File: src/rtl/alu_seq_ctrl.sv
// ALU control decoder with an optional multi-cycle MUL/DIV sequencer.
// Define ALU_SEQ_M_EXT_EN to build M-op decode and the MUL/DIV/DONE sequencer.
module alu_seq_ctrl #(
  parameter int MUL_CYCLES = 4,
  parameter int DIV_CYCLES = 32
) (
  input  logic       clk,
  input  logic       rst_n,
  input  logic       valid_i,
  input  logic [2:0] ALUop,
  input  logic [2:0] funct3,
  input  logic [1:0] funct7,
  input  logic       flush_i,
  output logic [4:0] control,
  output logic       illegal_o,
  output logic       stall_o,
  output logic       done_o
);

  if (MUL_CYCLES < 1 || DIV_CYCLES < 1) begin : g_param_chk
    $error("alu_seq_ctrl: MUL_CYCLES and DIV_CYCLES must be >= 1");
  end

  logic [4:0] dec_ctrl;
  logic       dec_ill;

  always_comb begin
    dec_ctrl = 5'b00000;
    dec_ill  = 1'b0;
    case (ALUop)
      3'b000: dec_ctrl = 5'b00000;
      3'b001: dec_ctrl = 5'b01010;
      3'b010: begin
        if (funct7[0]) begin
`ifdef ALU_SEQ_M_EXT_EN
          dec_ctrl = {2'b10, funct3};
`else
          dec_ill = 1'b1;
`endif
        end else begin
          case ({funct7[1], funct3})
            4'b0000: dec_ctrl = 5'b00000;
            4'b1000: dec_ctrl = 5'b00001;
            4'b0001: dec_ctrl = 5'b00010;
            4'b0010: dec_ctrl = 5'b00011;
            4'b0011: dec_ctrl = 5'b00100;
            4'b0100: dec_ctrl = 5'b00101;
            4'b0101: dec_ctrl = 5'b00110;
            4'b1101: dec_ctrl = 5'b00111;
            4'b0110: dec_ctrl = 5'b01000;
            4'b0111: dec_ctrl = 5'b01001;
            default: dec_ill  = 1'b1;
          endcase
        end
      end
      3'b011: begin
        case (funct3)
          3'b000: dec_ctrl = 5'b00000;
          3'b010: dec_ctrl = 5'b00011;
          3'b011: dec_ctrl = 5'b00100;
          3'b100: dec_ctrl = 5'b00101;
          3'b110: dec_ctrl = 5'b01000;
          3'b111: dec_ctrl = 5'b01001;
          3'b001: begin
            if (funct7[1]) dec_ill = 1'b1;
            else           dec_ctrl = 5'b00010;
          end
          default: dec_ctrl = funct7[1] ? 5'b00111 : 5'b00110;
        endcase
      end
      default: dec_ill = 1'b1;
    endcase
    if (dec_ill) dec_ctrl = 5'b00000;
  end

  // outputs are forced quiet while reset is held, even the combinational decode
  assign illegal_o = rst_n & valid_i & dec_ill;

`ifdef ALU_SEQ_M_EXT_EN
  localparam int MAXC = (MUL_CYCLES > DIV_CYCLES) ? MUL_CYCLES : DIV_CYCLES;
  localparam int CW   = $clog2(MAXC) + 1;

  typedef enum logic [1:0] {IDLE, MUL, DIV, DONE} state_t;

  state_t        state;
  logic [CW-1:0] cnt;
  logic [4:0]    ctrl_q;
  logic          accept;

  assign accept = rst_n & (state == IDLE) & valid_i & (ALUop == 3'b010) &
                  funct7[0] & ~flush_i;

  always_ff @(posedge clk or negedge rst_n) begin
    if (!rst_n) begin
      state  <= IDLE;
      cnt    <= '0;
      ctrl_q <= 5'b00000;
    end else begin
      case (state)
        IDLE: begin
          if (accept) begin
            ctrl_q <= dec_ctrl;
            if (funct3[2]) begin
              cnt   <= CW'(DIV_CYCLES - 1);
              state <= DIV;
            end else begin
              cnt   <= CW'(MUL_CYCLES - 1);
              state <= MUL;
            end
          end
        end
        MUL, DIV: begin
          if (flush_i)         state <= IDLE;
          else if (cnt == '0)  state <= DONE;
          else                 cnt   <= cnt - 1'b1;
        end
        default: state <= IDLE;
      endcase
    end
  end

  always_comb begin
    control = 5'b00000;
    stall_o = 1'b0;
    done_o  = 1'b0;
    if (rst_n) begin
      case (state)
        IDLE: begin
          control = dec_ctrl;
          stall_o = accept;
        end
        MUL, DIV: begin
          control = ctrl_q;
          stall_o = 1'b1;
        end
        default: begin
          control = ctrl_q;
          done_o  = ~flush_i;
        end
      endcase
    end
  end
`else
  assign control = rst_n ? dec_ctrl : 5'b00000;
  assign stall_o = 1'b0;
  assign done_o  = 1'b0;
`endif

endmodule

File: config.mk
export PLATFORM = asap7
export DESIGN_NAME = alu_seq_ctrl
export DESIGN_NICKNAME = d
export VERILOG_FILES = /design/src/rtl/alu_seq_ctrl.sv
export SDC_FILE = /design/constraint.sdc
export NUM_CORES = 1
export LEC_CHECK = 0
export BUFFER_PORTS_ARGS = -buffer_cell BUFx4_ASAP7_75t_R
export CAP_MARGIN = 20
export CORE_MARGIN = 2
export CORE_UTILIZATION = 25
export CORNER = WC
export DETAILED_ROUTE_END_ITERATION = 8
export PLACE_DENSITY = 0.6
export SLEW_MARGIN = 5
export SYNTH_ARGS = -nofsm -noshare
export SYNTH_HDL_FRONTEND = slang
export SYNTH_SLANG_ARGS = --single-unit
File: constraint.sdc
# times in ps, capacitances in fF
create_clock -name vclk -period 330
set_input_delay 49.5 -clock vclk [all_inputs]
set_output_delay 49.5 -clock vclk [all_outputs]
set_load 3 [all_outputs]
==> results of run 1 <==
cells in the final DEF, fill, tap and decap left out:
| cell | instances |
|---|---|
| NAND2x1 | 2 |
| AO21x1 | 4 |
| AO32x1 | 2 |
| BUFx3 | 3 |
| INVx1 | 4 |
| AO22x1 | 1 |
| AND2x2 | 1 |
| BUFx6f | 3 |
| INVx2 | 3 |
| OR3x1 | 3 |
| BUFx4f | 3 |
| OR2x4 | 1 |
| OA211x2 | 5 |
| BUFx4 | 10 |
| NOR2x1 | 1 |
| AND4x2 | 2 |
| BUFx2 | 12 |
| OA21x2 | 6 |
| AND4x1 | 1 |
| TIELOx1 | 3 |
| INVx5 | 1 |
| AND3x1 | 6 |
layout make-up:
class / count / area, um2
Fill cell: 121 / 9.16
Multi-Input combinational cell: 35 / 3.50
Tap cell: 30 / 0.875
Tie cell: 3 / 0.131
Inverter: 8 / 0.452
Timing Repair Buffer: 31 / 2.95
cells by family (layout without fill, tap and decap cells):
logic type,Yosys count,count (layout)
AO/OA/AOI/OAI,18,18
buffers and inverters,14,39
other,1,3
AND/OR/NAND/NOR,17,17
per-stage QoR:
| step | utilization, % | instances | area, um2 | total power [mW] | setup slack (ps) |
|---|---|---|---|---|---|
| after floorplan | - | 52 | 4.67 | 0.00884 | 26.3 |
| after global placement | 44.4 | 106 | 7.57 | 0.0150 | -14.9 |
| after detailed placement | 44.4 | 106 | 7.57 | 0.0151 | -14.4 |
| after CTS | 45.7 | 107 | 7.80 | 0.0156 | 0.198 |
| after global routing | 46.3 | 107 | 7.90 | 0.0166 | -2.68 |
| final | 46.3 | 107 | 7.90 | 0.0158 | 2.85 |
what timing repair did:
item                                    in CTS  in global routing
setup buffers                                1                  0
pin swaps                                    1                  7
endpoints found under the setup margin       5                  4
hold buffers                                 0                  0
resized for setup                           10                  4
worst max-delay path, cell delays in order:
cell and delay, ps:
BUFx4 38, OA211x2 57, OA211x2 49, OA211x2 51, BUFx4f 32
metal layers:
layer,vias up,routed length [um],track usage [%]
M2,259,53,4.90
M7,-,0,0
M4,10,8,0.544
M3,26,65,5.08
M6,0,0,0
M1,229,-,-
M5,0,8,0.796
cells in the mapped netlist, drive strengths merged:
master  number  area, um2
INV          8      0.408
OA21         6      0.612
NAND2        2      0.175
AND2         1     0.0875
AO32         2      0.233
AND3         6      0.525
NOR2         1     0.0875
OR3          3      0.262
OR2          1      0.117
TIELO        1     0.0437
OA211        5      0.583
AO21         4      0.350
BUF          6      0.642
AND4         3      0.321
AO22         1      0.131
worst max-delay path by stage:
| stage | from | to | cells after the start |
|---|---|---|---|
| 3_3_place_gp | ALUop[2] | control[2] | 6 |
| 4_1_cts | ALUop[2] | control[0] | 7 |
| 5_1_grt | ALUop[2] | control[0] | 7 |
| 3_5_place_dp | ALUop[2] | control[2] | 6 |
| 6_report | funct7[1] | illegal_o | 5 |
| 2_1_floorplan | funct3[1] | illegal_o | 5 |
power breakdown:
group	internal (mW)	leakage, nW	total [mW]	switching (mW)
sequential	0	0	0	0
combinational	0.00905	109	0.0158	0.00666
clock	0	0	0	0
==> flow_summary.ini, run 1 <==
[power_and_ir_drop]
p_per_area_mw_per_mm2 = 2000
p_leak_nw = 109
ir_drop_v = 0.000409

[final_layout]
drive_above_1_share_pct = 64.9
n_antenna_cell = 0
seq_cells = 0
fin_nets = 91
syn2layout_area_growth_pct = 72.6
regArea_um2 = 0
nClkBuffers = 0

[yosys]
syn_inst = 50
synth_compound_area_share_pct = 41.7
synth-xor-area-share_pct = 0
synth_area_um2 = 4.58
yosysWarnings = 1
synth_comb_area_leader = compound AO/OA/AOI/OAI gates
synthAdderAreaFrac_pct = 0
syn_area_per_cell_um2 = 0.0916
synth-simple-area-share_pct = 34.4
yosysSeqAreaShare_pct = 0
ys_types = 19

[min_path]
hp-start = rst_n
holdPathStages = 3
hp-class = in -> out
hold_path_end = control[2]

[sta]
maxSlewViolCount = 0
post-route-min-period_ps = 327
rsz0062_at_grt = true
post-route-period-util_pct = 99.1
worstMarginPinSlew_ps = 48.9
relSlewSlack_pct = 84.7
finalHoldViolCount = 0
fin_hold_ws_ps = 186
fmax_mhz = 3060
setup_violations = 0
setup_tns_ps = 0

[global_routing]
grt_first_pass_wirelength_um = 222
grt_util_all_layers_pct = 2.37
overflow = 0
grt_max_degree = 7
grt_pass1_vias = 516

[placed_design]
port_buffers = 15
place_hpwl_um = 120
gp_congestion = 0.471

[status]
status = completed

[route]
detail-route-antenna-nets = 0
vias = 524
detailedRoute.firstIterationViolations = 7
viasPerCell = 4.90
drt_wl_total_um = 136
dr.pass1.iters = 2
drc = 0
wl_per_cell_um = 1.27

[floorplanning]
die-area_um2 = 68.5
start_util_pct = 26.8
dieWidth_um = 8.28
core_um2 = 17.1
row_count = 15
io_pins = 20
die_h_um = 8.28

[worst_setup_path]
cp_max_fo = 4
worstSetupEndpointType = primary output
start_kind = input port
cp_data_arrival_time_ps = 278
worstSetupPathType = in -> out
cp.required_ps = 281

[run]
cap_viol_max_count = 0
No activity file was read; power rests on OpenSTA's default activity.
==> run 2: changes to the inputs <==
--- a/config.mk
+++ b/config.mk
@@ -12,6 +12,7 @@
 export CORNER = WC
 export DETAILED_ROUTE_END_ITERATION = 8
 export PLACE_DENSITY = 0.6
+export REMOVE_ABC_BUFFERS = 1
 export SLEW_MARGIN = 5
 export SYNTH_ARGS = -nofsm -noshare
 export SYNTH_HDL_FRONTEND = slang
==> constraint.sdc (replaced) <==
# times in ps, capacitances in fF
create_clock -name vclk -period 340
set_input_delay 51 -clock vclk [all_inputs]
set_output_delay 51 -clock vclk [all_outputs]
set_load 3 [all_outputs]
==> flow_summary.ini, run 2 (synthesis results as in run 1) <==
[status]
status = completed

[route]
drt_wl_total_um = 131
dr.pass1.iters = 3
wl_per_cell_um = 1.24
drc = 0
vias = 523
detailedRoute.firstIterationViolations = 31
detail-route-antenna-nets = 0
viasPerCell = 4.93

[sta]
setup_tns_ps = 0
worstMarginPinSlew_ps = 50.8
fmax_mhz = 2980
rsz0062_at_grt = false
post-route-min-period_ps = 336
finalHoldViolCount = 0
relSlewSlack_pct = 84.1
setup_violations = 0
maxSlewViolCount = 0
post-route-period-util_pct = 98.7
finalWorstSetupSlack_ps = 4.48

[run]
cap_viol_max_count = 0

[final_layout]
fin_nets = 90
seq_cells = 0
regArea_um2 = 0
nClkBuffers = 0
n_fill_cell = 105
syn2layout_area_growth_pct = 68.5
multiInputGateArea_um2 = 3.50
n_antenna_cell = 0
final_cells = 106
layout_common_cells = 12 x BUFx2, 11 x BUFx4, 6 x AND3x1, 6 x OA21x2
drive_above_1_share_pct = 64.5
final_common_cell = BUFx2

[worst_setup_path]
path_cells = BUFx4 -> OA211x2 -> OR3x1 -> AO32x1 -> BUFx4
worstSetupPathType = in -> out
cp.required_ps = 289
critPathMaxStageDelay_ps = 60
worstSetupEndpointType = primary output
critPathSlowestCell = OA211x2
cp_max_fo = 4
cp-endpoint = control[1]
cp_data_arrival_time_ps = 285
start_kind = input port
cpMostUsedCell = BUFx4
cp-startpoint = funct3[0]

[cts]
hold_buffers = 0
cts_setup_buffers = 0

[floorplanning]
start_util_pct = 26.8
die_h_um = 8.28
core_um2 = 17.1
dieWidth_um = 8.28
die-area_um2 = 68.5
row_count = 15
io_pins = 20

[global_routing]
grt_pass1_vias = 513
overflow = 0
grt_max_degree = 7
grt_util_all_layers_pct = 2.28
grt_first_pass_wirelength_um = 214

[power_and_ir_drop]
ir_drop_v = 0.000324
p_leak_nw = 101
p_per_area_mw_per_mm2 = 1930

[min_path]
hp-class = in -> out

[placed_design]
dp.cells = 106
gp_congestion = 0.488
place_hpwl_um = 117
pre_cts_ws_ps = -7.54
port_buffers = 15
run 2: where the power goes:
part / leakage, nW / switching (mW) / internal [mW]
Combinational: 101 / 0.00630 / 0.00846
Clock: 0 / 0 / 0
Sequential: 0 / 0 / 0
run 2: worst max-delay path: cells and delay by family:
family	cells	cell delay [ps]
AOI/OAI and AO/OA	2	105
and+or+nand+nor	1	45
buffers and inverters	2	83
run 2: metrics by stage:
step	utilization, %	hold WS [ps]	instance area, um2	total power, mW
after global placement	44.4	199	7.57	0.0145
after detailed placement	44.4	199	7.57	0.0146
after CTS	45.0	191	7.68	0.0149
final	45.2	190	7.71	0.0149
after floorplan	-	129	4.02	0.00675
after global routing	45.2	192	7.71	0.0156
run 2: timing repair:
action                     CTS  global route
gates resized for setup      7             2
pin swaps                    1             1
setup endpoints to repair    5             2
run 2: worst min-delay path by stage:
stage | slack (ps) | depth (start not counted) | endpoint | start
after CTS | 191 | 3 | illegal_o | valid_i
final | 190 | 3 | control[2] | rst_n
after global routing | 192 | 3 | illegal_o | valid_i
after floorplan | 129 | 1 | control[2] | rst_n
after detailed placement | 199 | 3 | control[2] | rst_n
after global placement | 199 | 3 | illegal_o | valid_i
run 2: area by class of cell:
type                            instances  share of cell area [%]
Inverter                                8                    5.86
Multi-Input combinational cell         35                    45.4
Tap cell                               30                    11.3
Tie cell                                3                    1.70
Timing Repair Buffer                   30                    35.7
run 2: metal layers:
layer	track usage, %	wire length, um
M7	0	0
M6	0	0
M5	0.551	5
M4	1.33	20
M3	4.49	59
M2	4.64	47
